[src/rtl/key_evt_pkg.sv]
// Shared definitions for the key event controller.
// Holds the event type encodings presented on evt_type, the per-key
// debounce/hold state encodings, and a helper that sizes a saturating
// counter to hold the larger of two limits.
package key_evt_pkg;

  typedef enum logic [1:0] {
    EVT_PRESS   = 2'd0,
    EVT_LONG    = 2'd1,
    EVT_REPEAT  = 2'd2,
    EVT_RELEASE = 2'd3
  } evt_type_t;

  typedef enum logic [2:0] {
    ST_IDLE        = 3'd0,
    ST_DEB_PRESS   = 3'd1,
    ST_PRESSED     = 3'd2,
    ST_HELD        = 3'd3,
    ST_DEB_RELEASE = 3'd4
  } key_state_t;

  // Bits needed for a counter that must reach max(a, b) without wrapping.
  function automatic int cnt_width(input int a, input int b);
    int m;
    m = (a > b) ? a : b;
    return (m < 1) ? 1 : $clog2(m + 1);
  endfunction

endpackage

[src/rtl/key_fsm.sv]
// Per-key debounce and hold-timing state machine.
// Ports:
//   clk, rst_n  : clock, asynchronous active-low reset
//   tick        : one-cycle sample strobe from the shared prescaler
//   sample      : synchronized raw key level (1 = pressed)
//   level       : debounced key level (registered)
//   evt_req     : an event is raised this cycle (combinational, tick cycles only)
//   evt_code    : type of the raised event
//   evt_clash   : a RELEASE and a LONG/REPEAT fell on the same tick; RELEASE wins
module key_fsm
  import key_evt_pkg::*;
#(
  parameter int DEB_TICKS  = 20,
  parameter int LONG_TICKS = 1000,
  parameter int REP_TICKS  = 200
) (
  input  logic       clk,
  input  logic       rst_n,
  input  logic       tick,
  input  logic       sample,
  output logic       level,
  output logic       evt_req,
  output logic [1:0] evt_code,
  output logic       evt_clash
);

  localparam int CW = cnt_width(LONG_TICKS, REP_TICKS);
  localparam int DW = cnt_width(DEB_TICKS, 1);
  localparam logic [CW-1:0] LONG_LIM = CW'(LONG_TICKS);
  localparam logic [CW-1:0] REP_LIM  = CW'(REP_TICKS);
  localparam logic [DW-1:0] DEB_LAST = DW'(DEB_TICKS - 1);
  localparam logic [DW-1:0] DEB_ONE  = DW'(1);

  key_state_t    state_reg, state_next;
  logic [DW-1:0] dcnt_reg, dcnt_next, dcnt_inc;
  logic [CW-1:0] hcnt_reg, hcnt_next, hcnt_inc;
  logic          held_reg, held_next;
  logic          level_reg, level_next;
  logic          press_evt, rel_evt, hold_evt;
  logic [1:0]    hold_code;

  always_ff @(posedge clk or negedge rst_n) begin
    if (!rst_n) begin
      state_reg <= ST_IDLE;
      dcnt_reg  <= '0;
      hcnt_reg  <= '0;
      held_reg  <= 1'b0;
      level_reg <= 1'b0;
    end else begin
      state_reg <= state_next;
      dcnt_reg  <= dcnt_next;
      hcnt_reg  <= hcnt_next;
      held_reg  <= held_next;
      level_reg <= level_next;
    end
  end

  always_comb begin
    state_next = state_reg;
    dcnt_next  = dcnt_reg;
    hcnt_next  = hcnt_reg;
    held_next  = held_reg;
    level_next = level_reg;
    press_evt  = 1'b0;
    rel_evt    = 1'b0;
    hold_evt   = 1'b0;
    hold_code  = EVT_LONG;
    dcnt_inc   = (dcnt_reg == '1) ? dcnt_reg : dcnt_reg + 1'b1;
    hcnt_inc   = (hcnt_reg == '1) ? hcnt_reg : hcnt_reg + 1'b1;

    if (tick) begin
      // Hold timing keeps running through a release debounce so a bounce
      // during a long hold does not restart the LONG/REPEAT schedule.
      if (state_reg inside {ST_PRESSED, ST_HELD, ST_DEB_RELEASE}) begin
        hcnt_next = hcnt_inc;
        if (!held_reg && hcnt_inc == LONG_LIM) begin
          hold_evt  = 1'b1;
          hold_code = EVT_LONG;
          held_next = 1'b1;
          hcnt_next = '0;
        end else if (held_reg && hcnt_inc == REP_LIM) begin
          hold_evt  = 1'b1;
          hold_code = EVT_REPEAT;
          hcnt_next = '0;
        end
      end

      case (state_reg)
        ST_IDLE: begin
          if (sample) begin
            if (DEB_TICKS <= 1) begin
              state_next = ST_PRESSED;
              level_next = 1'b1;
              press_evt  = 1'b1;
              hcnt_next  = '0;
              held_next  = 1'b0;
            end else begin
              state_next = ST_DEB_PRESS;
              dcnt_next  = DEB_ONE;
            end
          end
        end
        ST_DEB_PRESS: begin
          if (!sample) begin
            state_next = ST_IDLE;
          end else if (dcnt_reg == DEB_LAST) begin
            state_next = ST_PRESSED;
            level_next = 1'b1;
            press_evt  = 1'b1;
            hcnt_next  = '0;
            held_next  = 1'b0;
          end else begin
            dcnt_next = dcnt_inc;
          end
        end
        ST_PRESSED, ST_HELD: begin
          if (!sample) begin
            if (DEB_TICKS <= 1) begin
              state_next = ST_IDLE;
              level_next = 1'b0;
              rel_evt    = 1'b1;
            end else begin
              state_next = ST_DEB_RELEASE;
              dcnt_next  = DEB_ONE;
            end
          end else begin
            state_next = held_next ? ST_HELD : ST_PRESSED;
          end
        end
        ST_DEB_RELEASE: begin
          if (sample) begin
            state_next = held_next ? ST_HELD : ST_PRESSED;
          end else if (dcnt_reg == DEB_LAST) begin
            state_next = ST_IDLE;
            level_next = 1'b0;
            rel_evt    = 1'b1;
          end else begin
            dcnt_next = dcnt_inc;
          end
        end
        default: state_next = ST_IDLE;
      endcase
    end
  end

  assign level     = level_reg;
  assign evt_req   = press_evt | rel_evt | hold_evt;
  assign evt_code  = rel_evt ? EVT_RELEASE : (press_evt ? EVT_PRESS : hold_code);
  assign evt_clash = rel_evt & hold_evt;

endmodule

[src/rtl/key_event_ctrl.sv]
// Multi-key front end: shared sample prescaler, per-key debounce/hold FSMs,
// one pending-event slot per key, round-robin arbiter and an event FIFO
// drained through a valid/ready handshake.
// Ports:
//   clk, rst_n  : clock, asynchronous active-low reset
//   key_in      : raw button levels, 1 = pressed (asynchronous)
//   key_level   : debounced level per key
//   evt_valid   : FIFO head event available
//   evt_ready   : consumer takes the head when evt_valid & evt_ready
//   evt_key     : key index of the head event
//   evt_type    : 0=PRESS 1=LONG 2=REPEAT 3=RELEASE
//   overflow    : sticky, an event was dropped since reset
module key_event_ctrl
  import key_evt_pkg::*;
#(
  parameter int N_KEYS     = 4,
  parameter int TICK_DIV   = 100_000,
  parameter int DEB_TICKS  = 20,
  parameter int LONG_TICKS = 1000,
  parameter int REP_TICKS  = 200,
  parameter int FIFO_DEPTH = 4
) (
  input  logic                      clk,
  input  logic                      rst_n,
  input  logic [N_KEYS-1:0]         key_in,
  output logic [N_KEYS-1:0]         key_level,
  output logic                      evt_valid,
  input  logic                      evt_ready,
  output logic [$clog2(N_KEYS)-1:0] evt_key,
  output logic [1:0]                evt_type,
  output logic                      overflow
);

  localparam int KW   = $clog2(N_KEYS);
  localparam int PW   = $clog2(TICK_DIV);
  localparam int AW   = $clog2(FIFO_DEPTH);
  localparam int CNTW = AW + 1;

  // ---------------- synchronizer and prescaler ----------------
  logic [N_KEYS-1:0] sync1_reg, sync2_reg;
  logic [PW-1:0]     presc_reg;
  logic              tick;

  assign tick = (presc_reg == PW'(TICK_DIV - 1));

  always_ff @(posedge clk or negedge rst_n) begin
    if (!rst_n) begin
      sync1_reg <= '0;
      sync2_reg <= '0;
      presc_reg <= '0;
    end else begin
      sync1_reg <= key_in;
      sync2_reg <= sync1_reg;
      presc_reg <= tick ? '0 : presc_reg + 1'b1;
    end
  end

  // ---------------- per-key FSMs and pending slots ----------------
  logic [N_KEYS-1:0] evt_req, evt_clash, granted, drop;
  logic [1:0]        evt_code [N_KEYS];
  logic              slot_valid_reg [N_KEYS];
  logic [1:0]        slot_type_reg [N_KEYS];
  logic              gnt_valid;
  logic [KW-1:0]     gnt_idx;

  genvar gi;
  generate
    for (gi = 0; gi < N_KEYS; gi++) begin : g_key
      key_fsm #(
        .DEB_TICKS (DEB_TICKS),
        .LONG_TICKS(LONG_TICKS),
        .REP_TICKS (REP_TICKS)
      ) u_fsm (
        .clk      (clk),
        .rst_n    (rst_n),
        .tick     (tick),
        .sample   (sync2_reg[gi]),
        .level    (key_level[gi]),
        .evt_req  (evt_req[gi]),
        .evt_code (evt_code[gi]),
        .evt_clash(evt_clash[gi])
      );

      assign granted[gi] = gnt_valid && (gnt_idx == KW'(gi));
      // A slot being granted this cycle is free to take a new event.
      assign drop[gi] = (evt_req[gi] && slot_valid_reg[gi] && !granted[gi]) || evt_clash[gi];

      always_ff @(posedge clk or negedge rst_n) begin
        if (!rst_n) begin
          slot_valid_reg[gi] <= 1'b0;
          slot_type_reg[gi]  <= EVT_PRESS;
        end else if (evt_req[gi] && (!slot_valid_reg[gi] || granted[gi])) begin
          slot_valid_reg[gi] <= 1'b1;
          slot_type_reg[gi]  <= evt_code[gi];
        end else if (granted[gi]) begin
          slot_valid_reg[gi] <= 1'b0;
        end
      end
    end
  endgenerate

  // ---------------- FIFO state ----------------
  logic [KW+1:0]   mem [FIFO_DEPTH];
  logic [AW-1:0]   wr_ptr_reg, rd_ptr_reg;
  logic [CNTW-1:0] count_reg;
  logic            full, push, pop, can_push;
  logic [KW+1:0]   head;

  assign full     = (count_reg == CNTW'(FIFO_DEPTH));
  assign pop      = evt_ready && (count_reg != '0);
  assign can_push = !full || pop;
  assign push     = gnt_valid;

  // ---------------- round-robin arbiter ----------------
  logic [KW-1:0] last_gnt_reg;

  always_comb begin
    int j;
    j         = 0;
    gnt_valid = 1'b0;
    gnt_idx   = '0;
    for (int i = 1; i <= N_KEYS; i++) begin
      j = int'(last_gnt_reg) + i;
      if (j >= N_KEYS) j = j - N_KEYS;
      if (!gnt_valid && can_push && slot_valid_reg[KW'(j)]) begin
        gnt_valid = 1'b1;
        gnt_idx   = KW'(j);
      end
    end
  end

  always_ff @(posedge clk or negedge rst_n) begin
    if (!rst_n) begin
      last_gnt_reg <= KW'(N_KEYS - 1);  // first search starts at key 0
      overflow     <= 1'b0;
    end else begin
      if (gnt_valid) last_gnt_reg <= gnt_idx;
      if (|drop) overflow <= 1'b1;
    end
  end

  // ---------------- FIFO ----------------
  always_ff @(posedge clk) begin
    if (push) mem[wr_ptr_reg] <= {gnt_idx, slot_type_reg[gnt_idx]};
  end

  always_ff @(posedge clk or negedge rst_n) begin
    if (!rst_n) begin
      wr_ptr_reg <= '0;
      rd_ptr_reg <= '0;
      count_reg  <= '0;
    end else begin
      if (push) wr_ptr_reg <= wr_ptr_reg + 1'b1;
      if (pop)  rd_ptr_reg <= rd_ptr_reg + 1'b1;
      case ({push, pop})
        2'b10:   count_reg <= count_reg + 1'b1;
        2'b01:   count_reg <= count_reg - 1'b1;
        default: count_reg <= count_reg;
      endcase
    end
  end

  // Head outputs are forced to zero while empty so reset shows 0 without
  // having to clear the storage array.
  assign head      = mem[rd_ptr_reg];
  assign evt_valid = (count_reg != '0);
  assign evt_key   = evt_valid ? head[KW+1:2] : '0;
  assign evt_type  = evt_valid ? head[1:0] : 2'd0;

endmodule
[config.mk]
export PLATFORM = ihp-sg13g2
export DESIGN_NAME = key_event_ctrl
export DESIGN_NICKNAME = d
export VERILOG_FILES = /design/src/rtl/key_evt_pkg.sv /design/src/rtl/key_fsm.sv /design/src/rtl/key_event_ctrl.sv
export SDC_FILE = /design/constraint.sdc
export NUM_CORES = 1
export LEC_CHECK = 0
export BUFFER_PORTS_ARGS = -buffer_cell sg13g2_buf_2
export CAP_MARGIN = 20
export CORE_MARGIN = 25
export CORE_UTILIZATION = 63
export DETAILED_ROUTE_END_ITERATION = 7
export PLACE_DENSITY = 0.85
export SYNTH_ARGS = -nofsm -noshare
export SYNTH_HDL_FRONTEND = slang
export SYNTH_HIERARCHICAL = 1
export SYNTH_SLANG_ARGS = --single-unit
[constraint.sdc]
create_clock -name clk -period 2.1 [get_ports clk]
set_input_delay 0.21 -clock clk [delete_from_list [all_inputs] [get_ports clk]]
set_output_delay 0.21 -clock clk [all_outputs]
set_load 0.03 [all_outputs]
Word-level counts from Yosys, hierarchy flattened
Memories as Yosys holds them, arrays and structs flattened.
Cells that the tools add are included.
{ "op_classes": {"eq_ne": 75, "shifts": 0, "magnitude_cmp": 9, "add_sub_neg": 21, "mux": 241, "n_reduce_logical": 97, "bitwise": 17, "div": 0, "multipliers": 0} }
{ "ops": {"columns": ["cell", "count"], "rows": [
  ["10-bit 2-to-1 mux", 28],
  ["5-bit 2-to-1 mux", 24],
  ["1-bit 2-to-1 mux", 110],
  ["10-bit == test, second input constant", 8],
  ["5-bit one-hot mux with 4 select lines", 4],
  ["2-bit 2-to-1 mux", 36],
  ["3-bit 2-to-1 mux", 24],
  ["3-bit one-hot mux with 4 select lines", 4],
  ["6-bit AND reduction", 8],
  ["10-bit by 1-bit adder with 10-bit output, second input constant", 4],
  ["10-bit by 8-bit == test with 1-bit output, second input constant", 4],
  ["5-bit == test, second input constant", 8],
  ["2-bit != test, second input constant", 20],
  ["1-bit logical AND", 32],
  ["3-bit by 2-bit == test with 1-bit output, second input constant", 8],
  ["5-bit by 1-bit adder with 5-bit output, second input constant", 4],
  ["2-bit nonzero test", 9],
  ["17-bit by 1-bit adder with 17-bit output, second input constant", 1],
  ["17-bit == test, second input constant", 1],
  ["17-bit 2-to-1 mux", 1],
  ["1-bit logical NOT", 16],
  ["4-bit AND reduction", 4],
  ["4-bit nonzero test", 4],
  ["3-bit == test, second input constant", 5],
  ["other kinds (30)", 93]
]} }
{ "totals": {"n_memories": 1, "mem_bits_ro": 0, "ramBits": 16, "input_bits": 7, "ff_bits": 127, "latchBits": 0, "out_inout_bits": 10, "wordCells": 497} }
{ "mem_list": {"columns": ["memory", "depth", "width", "rd", "rd_ports_with_merged_regs", "wr", "line", "rtl"], "rows": [
  ["mem", 4, 4, 1, 0, 1, "key_event_ctrl.sv:103", "logic [KW+1:0] mem [FIFO_DEPTH];"]
]} }

Depth between registers and ports, before layout
Gate-level depths: netlist of the first run.
{ "logic_depth": {"word_depth": 27, "mapped_depth": 13} }

Cells and area by module
Netlist of the first run, hierarchy kept.
{ "modules_own_cells": {"columns": ["module", "seq_area_each_um2", "n_inst", "cells_per_inst", "area_per_inst_um2"], "rows": [
  ["key_event_ctrl", 3086.3, 1, 328, 5956.5],
  ["key_fsm at g_key[2].u_fsm ...", 979.8, 2, 197, 2612.2],
  ["key_fsm at g_key[1].u_fsm", 979.8, 1, 194, 2632.5],
  ["key_fsm at g_key[0].u_fsm", 979.8, 1, 189, 2576.0]
]} }

Least setup slack after synthesis of the first run
OpenSTA, ideal clock, no wires.
{ "synth_timing": {"path_type": "reg-to-reg", "start": "register presc_reg[0]", "end": "register slot_type_reg[0] (netlist name)", "t_required_ns": 1.978, "setup_ns": 0.122, "path_slack_ns": 0.264, "arrival_ns": 1.714, "path_stages_with_launch": 11, "synth_period_minus_slack_ns": 1.836, "cell_sequence": "dfrbpq_1 nand4_1 nor2_1 and4_1 buf_1 nand2b_1 nor4_1 nand3_1 o21ai_1 a22oi_1 mux2_1"} }
{ "synth_lines": {"columns": ["element", "line", "rtl"], "rows": [
  ["start, declared", "key_event_ctrl.sv:41", "logic [PW-1:0] presc_reg;"],
  ["start signal, assigned", "key_event_ctrl.sv:54", "presc_reg <= tick ? '0 : presc_reg + 1'b1;"],
  ["end signal, assigned by index", "key_event_ctrl.sv:94", "slot_type_reg[gi] <= evt_code[gi];"],
  ["end, declared", "key_event_ctrl.sv:62", "logic [1:0] slot_type_reg [N_KEYS];"]
]} }

Final worst setup path of the first run
{ "layout_timing": {"start": "register presc_reg[0]", "end": "register g_key[3].u_fsm.dcnt_reg[0]"} }
{ "layout_between": {"elab_chain_cells": 2} }
{ "layout_rtl": {"columns": ["element", "line", "rtl"], "rows": [
  ["17-bit == test", "key_event_ctrl.sv:44", "assign tick = (presc_reg == PW'(TICK_DIV - 1));"],
  ["6-bit AND reduction (no source line)", null, null],
  ["end signal, assigned", "key_fsm.sv:51", "dcnt_reg <= dcnt_next;"],
  ["end, declared", "key_fsm.sv:35", "logic [DW-1:0] dcnt_reg, dcnt_next, dcnt_inc;"]
]} }
Every way passes these cells.
A chain may end at the register's enable or synchronous reset.

==> impl_results.rst, run 1 <==
.. list-table::
   :header-rows: 1

   * - Metric
     - Value
   * - Most numerous cell on the critical path
     - nor2_1
   * - Die X-Extent
     - 211.3 um
   * - Per-cell routed wire length
     - 22.56 um
   * - Number of clock buffers inserted by TritonCTS
     - 49
   * - Max-cap violation count
     - 0
   * - Worst r2r path cells
     - 9
   * - Overall die area
     - 44650 sq um
   * - Global routing usage summed across all routing layers
     - 8.337%
   * - Class of the most critical setup path
     - reg -> reg
   * - Power per standard cell area
     - 401.9 nW/um^2
   * - Outcome
     - finished with violations
   * - Clock share of power
     - 44.3%
   * - Proportion of total power due to net switching
     - 16.04%
   * - Via count of the first global-routing pass
     - 7990
   * - Data required time of the worst path
     - 2.35 ns
   * - Number of hold violations in the final report
     - 0
   * - Maximum clock path buffer count
     - 3
   * - Endpoint kind of the worst setup timing path
     - flop
   * - Post-DP HPWL
     - 20.24 mm
   * - Fin crit period
     - 1.936 ns
   * - Placer congestion estimate
     - 0.4705
   * - Portion of the post-synthesis area used by sequential elements
     - 42.74%
   * - Reg-to-reg endpoint
     - g_key[3].u_fsm/dcnt_reg[0]$_DFFE_PN0P_
   * - Area growth syn-to-layout
     - 11.36%
   * - Number of standard cells after synthesis
     - 1105
   * - Library cell used as clock root buffer
     - buf_8
   * - Critical path's slowest cell
     - and4_1
   * - Summed negative setup slack over all endpoints
     - 0 ns
   * - Total number of clock tree sinks
     - 143
   * - Worst reg2reg setup slack
     - 0.16 ns
   * - Headroom to the max-slew limit
     - 83.06%
   * - Clk pin slew, worst setup/hold paths
     - 0.03 ns
   * - Internal power component
     - 6159 uW
   * - Placeable core region
     - 25530 sq um
   * - Summed instance area of the synthesized netlist
     - 16390 sq um
   * - Static leakage
     - 0.5689 uW
   * - Count of buffering cells on the critical path with inverters included
     - 3
   * - Post-synthesis sequential element count
     - 143
   * - Seq pwr share
     - 51.5%
   * - Effective utilization at floorplan
     - 64.21%
   * - Die height
     - 211.3 um
   * - Final-report max-slew violation count
     - 0
   * - Switching pwr
     - 1177 uW
   * - Clock Skew
     - 0.004367 ns
   * - Post-DRT Antenna Nets
     - 0
   * - Number of flip-flops under the largest register name
     - 40
   * - Share of layout cells above drive strength 1
     - 7.335%
   * - Final design utilization
     - 71.50%
   * - Number of max-fanout violations in the final report
     - 1
   * - Gate family responsible for the most delay along the worst path
     - simple AND/OR/NAND/NOR gates
   * - Share of total power in combinational logic
     - 4.2%
   * - ANT cells
     - 0
   * - First-pass GRT wire length
     - 46.61 mm
   * - RR Startpoint
     - presc_reg[0]$_DFF_PN0_
   * - Detailed-route vias per instance
     - 6.764
   * - Placement Cell Area
     - 16590 sq um
   * - Chain of cells forming the critical path
     - nand4_1 -> nor2_1 -> and4_1 -> buf_8 -> buf_1 -> inv_1 -> nor2_1 -> and2_1 -> mux2_1
   * - Delay of the slowest cell on the worst path
     - 0.29 ns
   * - Cells after DPL
     - 1159
   * - Largest vdd supply drop
     - 7003 uV
   * - CTS H-Tree Depth
     - 5
   * - Actual slew at the worst max-slew pin
     - 0.4248 ns
   * - Achievable frequency
     - 0.5165 GHz
   * - Drt total wl
     - 27.68 mm
   * - Number of vias in the routed layout
     - 8299
   * - Post-placement worst setup slack
     - 0.1960 ns
   * - Nets@finish
     - 1221
   * - Tap cell count
     - 0
   * - Number of antenna violations at the first check in global routing
     - 0
   * - Critical path fanouts, max
     - 8
   * - Violations in the final reports
     - fanout limit
   * - Length of the first detailed-routing pass in iterations
     - 5
   * - Boundary Pins
     - 17
   * - Largest net degree at the start of global routing
     - 17
   * - Mean cell area of the mapped netlist
     - 14.83 sq um
   * - DR DRC count
     - 0
   * - Worst endpoint data arrival time
     - 2.19 ns
   * - Clock Latency Late Sink
     - 0.37 ns
   * - Number of setup violations in the final report
     - 0
   * - Number of buffers inserted by port buffering
     - 16
   * - Final design area excluding fillers
     - 18250 sq um
   * - Final clock period utilization by the worst path
     - 92.19%
   * - Yosys warning total
     - 7
   * - Unique masters post-synth
     - 40
   * - Setup repair after global routing missed its margin
     - false
   * - Final std cells w/o fill
     - 1227
   * - Global route total overflow
     - 0
   * - Final critical-path setup slack
     - 0.1640 ns
   * - Starting DRT DRC Count
     - 516
   * - TritonCTS clock tree
     - done
   * - Critical path startpoint category
     - flop
   * - Row cnt
     - 42
   * - Worst Hold Class
     - in -> async
[layout make-up]
class	instances	area (sq um)
Clock buffer	49	1504
Clock inverter	15	81.65
Fill cell	1161	7276
Inverter	87	473.6
Multi-Input combinational cell	831	8353
Sequential cell	143	7005
Tie cell	16	116.1
Timing Repair Buffer	86	718.5
[cell usage after synthesis, drive strengths merged]
cell type  number  area (sq um)
nor2b          27         244.9
xnor2          17         246.8
a221oi         14         203.2
a22oi          49         531.6
and2           42         382.8
a21oi          73         662.3
or3             1         12.70
mux4            4         152.4
nand2         111         816.5
nor4           24         337.5
nand3b          6         76.20
o21ai         119          1080
nor2           85         624.2
inv            87         473.6
mux2           35         636.9
dfrbpq        143          7005
and4            9         130.6
a21o           22         279.4
nor3           19         179.6
and3           10         127.0
xor2            8         116.1
buf            43         562.5
tiehi           1         7.258
or4             4         58.06
nand3          65         589.7
or2            13         123.4
nand4          29         315.7
nand2b         45         413.7
[worst max path at each step]
stage                                 start  depth (start not counted)                                endpoint  slack [ns]
finish               presc_reg[0]$_DFF_PN0_                          9  g_key[3].u_fsm/dcnt_reg[0]$_DFFE_PN0P_        0.16
global route         presc_reg[0]$_DFF_PN0_                         10            slot_type_reg[6]$_DFFE_PN0P_        0.02
CTS                  presc_reg[0]$_DFF_PN0_                         10            slot_type_reg[0]$_DFFE_PN0P_        0.15
global placement    presc_reg[13]$_DFF_PN0_                         10  g_key[3].u_fsm/dcnt_reg[0]$_DFFE_PN0P_        0.28
detailed placement   presc_reg[0]$_DFF_PN0_                          9  g_key[3].u_fsm/dcnt_reg[0]$_DFFE_PN0P_        0.20
floorplan            presc_reg[0]$_DFF_PN0_                         10            slot_type_reg[0]$_DFFE_PN0P_        0.26
[layer usage]
metal   part of all wire [%]  wire length (um)  GRT usage, %  vias to the layer above
Metal3                    42             11730         12.66                      288
Metal4                   4.9              1360        0.2052                        9
Metal1                     -                 -             -                     4217
Metal5                  0.22                60             0                        -
Metal2                    52             14530         21.44                     3785
[cell families (layout without fill, tap and decap cells)]
kind of cell / after synthesis / in the layout / synth area share (%)
and+or+nand+nor: 490 / 490 / 27.05
other: 1 / 16 / 0.04428
xor gates and xnor gates: 25 / 25 / 2.214
DFF: 143 / 143 / 42.74
AOI/OAI and AO/OA: 277 / 277 / 16.82
buffers and inverters: 130 / 237 / 6.321
muxes: 39 / 39 / 4.816
[power groups by stage]
stage	logic, uW	clock network [uW]	registers, uW
floorplan	224	0	3780
global placement	294	0	3810
detailed placement	303	0	3810
CTS	310	3290	3780
global route	332	3440	3790
finish	307	3250	3780
[cells in the final DEF, fill, tap and decap left out, types with 27 or more instances in the layout]
master	count
nand3_1	65
a21oi_1	73
buf_8	34
nand2_1	108
and2_1	41
a22oi_1	49
dfrbpq_1	143
nand2b_1	44
nor2b_1	27
nand4_1	29
buf_1	61
o21ai_1	119
mux2_1	34
nor2_1	83
inv_1	102
[metrics by stage]
step                hold WS (ns)  total power (uW)
CTS                      0.06199              7378
detailed placement        0.1842              4112
global placement          0.1852              4101
global route             0.05565              7554
floorplan                 0.1836              4005
finish                   0.08064              7336
[what timing repair did]
action | 4_1_cts | 5_1_grt
resized for setup | 0 | 1
setup endpoints to repair | 0 | 1
endpoints found under the hold margin | 4 | 0
setup buffers | 0 | 0
hold buffers | 4 | 0
Note: power is estimated with default switching activity, not from simulation.
==> run 2, diff against run 1 <==
--- a/config.mk
+++ b/config.mk
@@ -5,7 +5,7 @@
 export SDC_FILE = /design/constraint.sdc
 export NUM_CORES = 1
 export LEC_CHECK = 0
-export BUFFER_PORTS_ARGS = -buffer_cell sg13g2_buf_2
+export BUFFER_PORTS_ARGS = -buffer_cell sg13g2_buf_4
 export CAP_MARGIN = 20
 export CORE_MARGIN = 25
 export CORE_UTILIZATION = 63
==> impl_results.rst, run 2 (synthesis gave the netlist of run 1 again) <==
.. list-table::
   :header-rows: 1

   * - Metric
     - Value
   * - Clock Skew
     - 0.006340 ns
   * - Via count of the first global-routing pass
     - 8056
   * - Number of hold violations in the final report
     - 0
   * - Per-cell routed wire length
     - 23.12 um
   * - Die height
     - 211.3 um
   * - Global route total overflow
     - 0
   * - RR Startpoint
     - presc_reg[0]$_DFF_PN0_
   * - Worst Hold Path EP
     - rd_ptr_reg[1]$_DFFE_PN0P_
   * - Critical path fanouts, max
     - 8
   * - Number of buffers inserted by port buffering
     - 16
   * - Row cnt
     - 42
   * - WHS
     - 0.04871 ns
   * - Outcome
     - finished with violations
   * - Final design area excluding fillers
     - 18350 sq um
   * - Total routed wire length on the Metal2 layer
     - 15.26 mm
   * - Headroom to the max-slew limit
     - 81.06%
   * - Worst reg2reg setup slack
     - 0.21 ns
   * - Power per standard cell area
     - 401.8 nW/um^2
   * - Routed wl Metal3
     - 11.74 mm
   * - Nets@finish
     - 1224
   * - Number of antenna violations at the first check in global routing
     - 0
   * - Gate family responsible for the most delay along the worst path
     - simple AND/OR/NAND/NOR gates
   * - Total number of clock tree sinks
     - 143
   * - Proportion of total power due to net switching
     - 16.18%
   * - Final clock period utilization by the worst path
     - 89.99%
   * - Post-DP HPWL
     - 20.26 mm
   * - Summed negative setup slack over all endpoints
     - 0 ns
   * - Detailed-route vias per instance
     - 6.808
   * - Critical path startpoint category
     - flop
   * - Drt total wl
     - 28.44 mm
   * - Static leakage
     - 0.5576 uW
   * - Share of total power in combinational logic
     - 4.4%
   * - Leading cell type in the layout, fill and taps excluded
     - dfrbpq_1
   * - Total length of routed Metal4 wires
     - 1.401 mm
   * - Data required time of the worst path
     - 2.35 ns
   * - Clk pin slew, worst setup/hold paths
     - 0.03 ns
   * - ANT cells
     - 0
   * - Fill cell instance count of the final layout
     - 1184
   * - Number of vias in the routed layout
     - 8374
   * - Achievable frequency
     - 0.5292 GHz
   * - Class of the most critical setup path
     - reg -> reg
   * - Number of clock buffers inserted by TritonCTS
     - 49
   * - Share of layout cells above drive strength 1
     - 7.236%
   * - Violations in the final reports
     - fanout limit
   * - Delay of the slowest cell on the worst path
     - 0.33 ns
   * - Critical path's slowest cell
     - nor4_1
   * - Chain of cells forming the critical path
     - nand4_1 -> nor2_1 -> and4_2 -> nand2b_1 -> nor4_1 -> nand3_1 -> o21ai_1 -> a22oi_1 -> mux2_1
   * - Tap cell count
     - 0
   * - Number of setup violations in the final report
     - 0
   * - Worst endpoint data arrival time
     - 2.14 ns
   * - Max-cap violation count
     - 0
   * - Effective utilization at floorplan
     - 64.21%
   * - Die X-Extent
     - 211.3 um
   * - Area growth syn-to-layout
     - 11.92%
   * - Maximum clock path buffer count
     - 3
   * - Commonest cells after routing, fill and taps aside
     - dfrbpq_1 (143), o21ai_1 (119), nand2_1 (108)
   * - Library cell used as clock root buffer
     - buf_8
   * - Hold path depth
     - 3
   * - TritonCTS clock tree
     - done
   * - Endpoint kind of the worst setup timing path
     - flop
   * - Largest vdd supply drop
     - 5641 uV
   * - Placement Cell Area
     - 16660 sq um
   * - Switching pwr
     - 1192 uW
   * - Fin crit period
     - 1.890 ns
   * - Boundary Pins
     - 17
   * - Length of the first detailed-routing pass in iterations
     - 5
   * - Number of flip-flops under the largest register name
     - 40
   * - CTS H-Tree Depth
     - 5
   * - Actual slew at the worst max-slew pin
     - 0.4749 ns
   * - Worst Hold Class
     - in -> reg
   * - Setup repair after global routing missed its margin
     - false
   * - Placer congestion estimate
     - 0.4753
   * - Placeable core region
     - 25530 sq um
   * - PnR Total Power
     - 7371 uW
   * - Clock Latency Late Sink
     - 0.37 ns
   * - Reg-to-reg endpoint
     - slot_type_reg[2]$_DFFE_PN0P_
   * - Seq pwr share
     - 51.3%
   * - Global routing usage summed across all routing layers
     - 8.445%
   * - Final critical-path setup slack
     - 0.2102 ns
   * - Largest net degree at the start of global routing
     - 17
   * - Clock share of power
     - 44.3%
   * - First-pass GRT wire length
     - 46.97 mm
   * - Hold Crit Start
     - evt_ready
   * - Worst r2r path cells
     - 9
   * - Internal power component
     - 6178 uW
   * - Final-report max-slew violation count
     - 0
   * - Number of max-fanout violations in the final report
     - 1
   * - Post-placement worst setup slack
     - 0.1499 ns
   * - Starting DRT DRC Count
     - 661
   * - Overall die area
     - 44650 sq um
   * - Count of buffering cells on the critical path with inverters included
     - 0
   * - Launching instance or port of the critical path
     - presc_reg[0]$_DFF_PN0_
   * - DR DRC count
     - 0
   * - Post-DRT Antenna Nets
     - 0
==> run 2: layout make-up <==
cell class | count | area [sq um] | area share [%]
tie | 16 | 116.1 | 0.6330
clock buffer | 49 | 1504 | 8.199
timing repair buffer | 89 | 809.2 | 4.411
inverter | 87 | 473.6 | 2.581
multi-input combinational | 831 | 8355 | 45.54
sequential | 143 | 7005 | 38.19
clock inverter | 15 | 81.65 | 0.4451
==> run 2: how the worst max path moves through the flow <==
stage	cells after the start	slack [ns]	end
global route	11	0.02	overflow$_DFFE_PN0P_
CTS	10	0.08	overflow$_DFFE_PN0P_
global placement	10	0.26	overflow$_DFFE_PN0P_
finish	9	0.21	slot_type_reg[2]$_DFFE_PN0P_
floorplan	10	0.26	slot_type_reg[0]$_DFFE_PN0P_
detailed placement	10	0.15	overflow$_DFFE_PN0P_
==> run 2: routing by layer <==
metal	vias to the layer above	global-route usage, %	part of all wire, %
Metal4	2	0.3127	4.9
Metal5	-	0	0.14
Metal1	4228	-	-
Metal2	3840	22.12	54
Metal3	304	12.43	41
==> run 2: timing repair <==
action | 4_1_cts | 5_1_grt
setup buffers | 0 | 2
endpoints found under the setup margin | 0 | 5
endpoints found under the hold margin | 4 | 0
hold buffers | 4 | 0
gates resized for setup | 0 | 2
==> run 2: power groups by stage <==
stage	Combinational [uW]	Sequential (uW)	Clock (uW)
floorplan	224	3780	0
global placement	314	3810	0
detailed placement	322	3810	0
CTS	328	3780	3290
global route	351	3780	3440
finish	323	3780	3270
==> run 2: worst register-to-register path: stages (launching register included) <==
cell and delay, ns:
dfrbpq_1 0.23, nand4_1 0.13, nor2_1 0.16, and4_2 0.32, nand2b_1 0.09, nor4_1 0.33, nand3_1 0.20, o21ai_1 0.07
a22oi_1 0.09, mux2_1 0.14
==> run 2: stage by stage <==
| stage | cells | util [%] |
|---|---|---|
| floorplan | 1120 | - |
| global placement | 1160 | 65.26 |
| detailed placement | 1160 | 65.26 |
| CTS | 1228 | 71.73 |
| global route | 1230 | 71.86 |
| finish | 1230 | 71.86 |
==> run 3, diff against run 2 <==
--- a/config.mk
+++ b/config.mk
@@ -8,9 +8,9 @@
 export BUFFER_PORTS_ARGS = -buffer_cell sg13g2_buf_4
 export CAP_MARGIN = 20
 export CORE_MARGIN = 25
-export CORE_UTILIZATION = 63
+export CORE_UTILIZATION = 35
 export DETAILED_ROUTE_END_ITERATION = 7
-export PLACE_DENSITY = 0.85
+export PLACE_DENSITY = 0.53
 export SYNTH_ARGS = -nofsm -noshare
 export SYNTH_HDL_FRONTEND = slang
 export SYNTH_HIERARCHICAL = 1
==> impl_results.rst, run 3 (synthesis gave the netlist of run 1 again) <==
.. list-table::
   :header-rows: 1

   * - Metric
     - Value
   * - Post-DRT Antenna Nets
     - 0
   * - Routed wl Metal3
     - 13.39 mm
   * - Boundary Pins
     - 17
   * - Achievable frequency
     - 0.5386 GHz
   * - Drt total wl
     - 29.14 mm
   * - Critical path startpoint category
     - flop
   * - Starting DRT DRC Count
     - 359
   * - Global routing usage summed across all routing layers
     - 5.434%
   * - Tap cell count
     - 0
   * - Chain of cells forming the critical path
     - nor2_1 -> nand3_1 -> nor4_1 -> and4_2 -> buf_8 -> buf_1 -> nand3_1 -> a21o_1 -> nand2_1 -> nand2_1 -> mux2_1
   * - Data required time of the worst path
     - 2.35 ns
   * - Effective utilization at floorplan
     - 35.93%
   * - Number of antenna violations at the first check in global routing
     - 0
   * - Length of the first detailed-routing pass in iterations
     - 4
   * - Static leakage
     - 1.788 uW
   * - Die X-Extent
     - 266.4 um
   * - Final design utilization
     - 40.29%
   * - Worst r2r path cells
     - 11
   * - Total routed wire length on the Metal2 layer
     - 15.06 mm
   * - Clock Skew
     - 0.007207 ns
   * - Overall die area
     - 70970 sq um
   * - Post-DP HPWL
     - 21.67 mm
   * - Worst reg2reg setup slack
     - 0.24 ns
   * - Delay of the slowest cell on the worst path
     - 0.29 ns
   * - Critical path's slowest cell
     - and4_2
   * - Worst endpoint data arrival time
     - 2.10 ns
   * - Headroom to the max-slew limit
     - 81.02%
   * - Hold Crit Start
     - evt_ready
   * - Worst Hold Class
     - in -> reg
   * - Maximum clock path buffer count
     - 3
   * - Leading cell type in the layout, fill and taps excluded
     - dfrbpq_1
   * - Nets@finish
     - 1228
   * - Placement Cell Area
     - 16730 sq um
   * - Outcome
     - finished with violations
   * - Number of hold violations in the final report
     - 0
   * - Number of max-fanout violations in the final report
     - 1
   * - Total number of clock tree sinks
     - 143
   * - ANT cells
     - 0
   * - Area growth syn-to-layout
     - 12.14%
   * - TritonCTS clock tree
     - done
   * - Global route total overflow
     - 0
   * - Largest net degree at the start of global routing
     - 17
   * - RR Startpoint
     - presc_reg[13]$_DFF_PN0_
   * - Final design area excluding fillers
     - 18380 sq um
   * - Number of vias in the routed layout
     - 8072
   * - Worst Hold Path EP
     - rd_ptr_reg[1]$_DFFE_PN0P_
   * - Endpoint kind of the worst setup timing path
     - flop
   * - Number of clock buffers inserted by TritonCTS
     - 49
   * - CTS H-Tree Depth
     - 5
   * - Via count of the first global-routing pass
     - 8262
   * - Placer congestion estimate
     - 0.4674
   * - First-pass GRT wire length
     - 48.39 mm
   * - Largest vdd supply drop
     - 9989 uV
   * - Setup repair after global routing missed its margin
     - false
   * - Final-report max-slew violation count
     - 0
   * - Violations in the final reports
     - fanout limit
   * - Final std cells w/o fill
     - 1234
   * - Clk pin slew, worst setup/hold paths
     - 0.02 ns
   * - Detailed-route vias per instance
     - 6.541
   * - Number of buffers inserted by port buffering
     - 16
   * - Class of the most critical setup path
     - reg -> reg
   * - Reg-to-reg endpoint
     - slot_type_reg[2]$_DFFE_PN0P_
   * - Max-cap violation count
     - 0
   * - Placeable core region
     - 45620 sq um
   * - DR DRC count
     - 0
   * - Number of flip-flops under the largest register name
     - 40
   * - Commonest cells after routing, fill and taps aside
     - dfrbpq_1 (143), o21ai_1 (119), nand2_1 (108)
   * - Row cnt
     - 56
   * - Power per standard cell area
     - 401.2 nW/um^2
   * - Fin crit period
     - 1.857 ns
   * - Cells after DPL
     - 1166
   * - Number of setup violations in the final report
     - 0
   * - Summed negative setup slack over all endpoints
     - 0 ns
   * - Total length of routed Metal4 wires
     - 683 um
   * - Actual slew at the worst max-slew pin
     - 0.4759 ns
   * - Final clock period utilization by the worst path
     - 88.42%
   * - Clock Latency Late Sink
     - 0.37 ns
   * - Library cell used as clock root buffer
     - buf_8
   * - Die height
     - 266.4 um
   * - Share of layout cells above drive strength 1
     - 7.536%
   * - Per-cell routed wire length
     - 23.61 um
   * - Hold path depth
     - 3
   * - Critical path fanouts, max
     - 8
run 3: routing by layer:
layer   global-route usage (%)  part of all wire [%]
Metal3                   9.126                    46
Metal2                   12.95                    52
Metal4                 0.02387                   2.3
Metal5                       0                     0
run 3: worst max-delay path by stage:
| stage | from | to | cells after the start |
|---|---|---|---|
| CTS | presc_reg[13]$_DFF_PN0_ | slot_type_reg[2]$_DFFE_PN0P_ | 11 |
| detailed placement | presc_reg[13]$_DFF_PN0_ | slot_type_reg[3]$_DFFE_PN0P_ | 11 |
| global route | presc_reg[13]$_DFF_PN0_ | slot_type_reg[2]$_DFFE_PN0P_ | 11 |
| floorplan | presc_reg[0]$_DFF_PN0_ | slot_type_reg[0]$_DFFE_PN0P_ | 10 |
| global placement | presc_reg[13]$_DFF_PN0_ | slot_type_reg[2]$_DFFE_PN0P_ | 11 |
| finish | presc_reg[13]$_DFF_PN0_ | slot_type_reg[2]$_DFFE_PN0P_ | 11 |
run 3: cell type report:
type,instances,area (sq um)
Multi-Input combinational cell,831,8344
Clock buffer,49,1504
Inverter,87,473.6
Fill cell,2867,27240
Tie cell,16,116.1
Timing Repair Buffer,93,856.4
Sequential cell,143,7005
Clock inverter,15,81.65
run 3: critical path, delay by kind of cell, from the launching register on:
| family | cells | cell delay, ns |
|---|---|---|
| multiplexers | 1 | 0.15 |
| AND/OR/NAND/NOR | 7 | 0.97 |
| flip-flops | 1 | 0.20 |
| buffers and inverters | 2 | 0.26 |
| AO/OA/AOI/OAI | 1 | 0.18 |
run 3: power breakdown:
part	switching [uW]	internal (uW)	total, uW
Combinational	148	178	325
Sequential	56.4	3720	3780
Clock	991	2280	3270
Total	1190	6180	7370
run 3: through the flow:
stage | power [uW] | hold WS [ns] | worst slack (ns)
floorplan | 4005 | 0.1836 | 0.2644
global placement | 4135 | 0.1845 | 0.2708
detailed placement | 4138 | 0.1842 | 0.1882
CTS | 7436 | 0.006149 | 0.1755
global route | 7608 | 0.01463 | 0.02510
finish | 7375 | 0.04663 | 0.2433
run 3: repair_timing:
action                     CTS  global route
resized for setup            0             1
hold endpoints to repair     4             0
setup endpoints to repair    0             3
hold buffers                 4             0
setup buffers                0             0
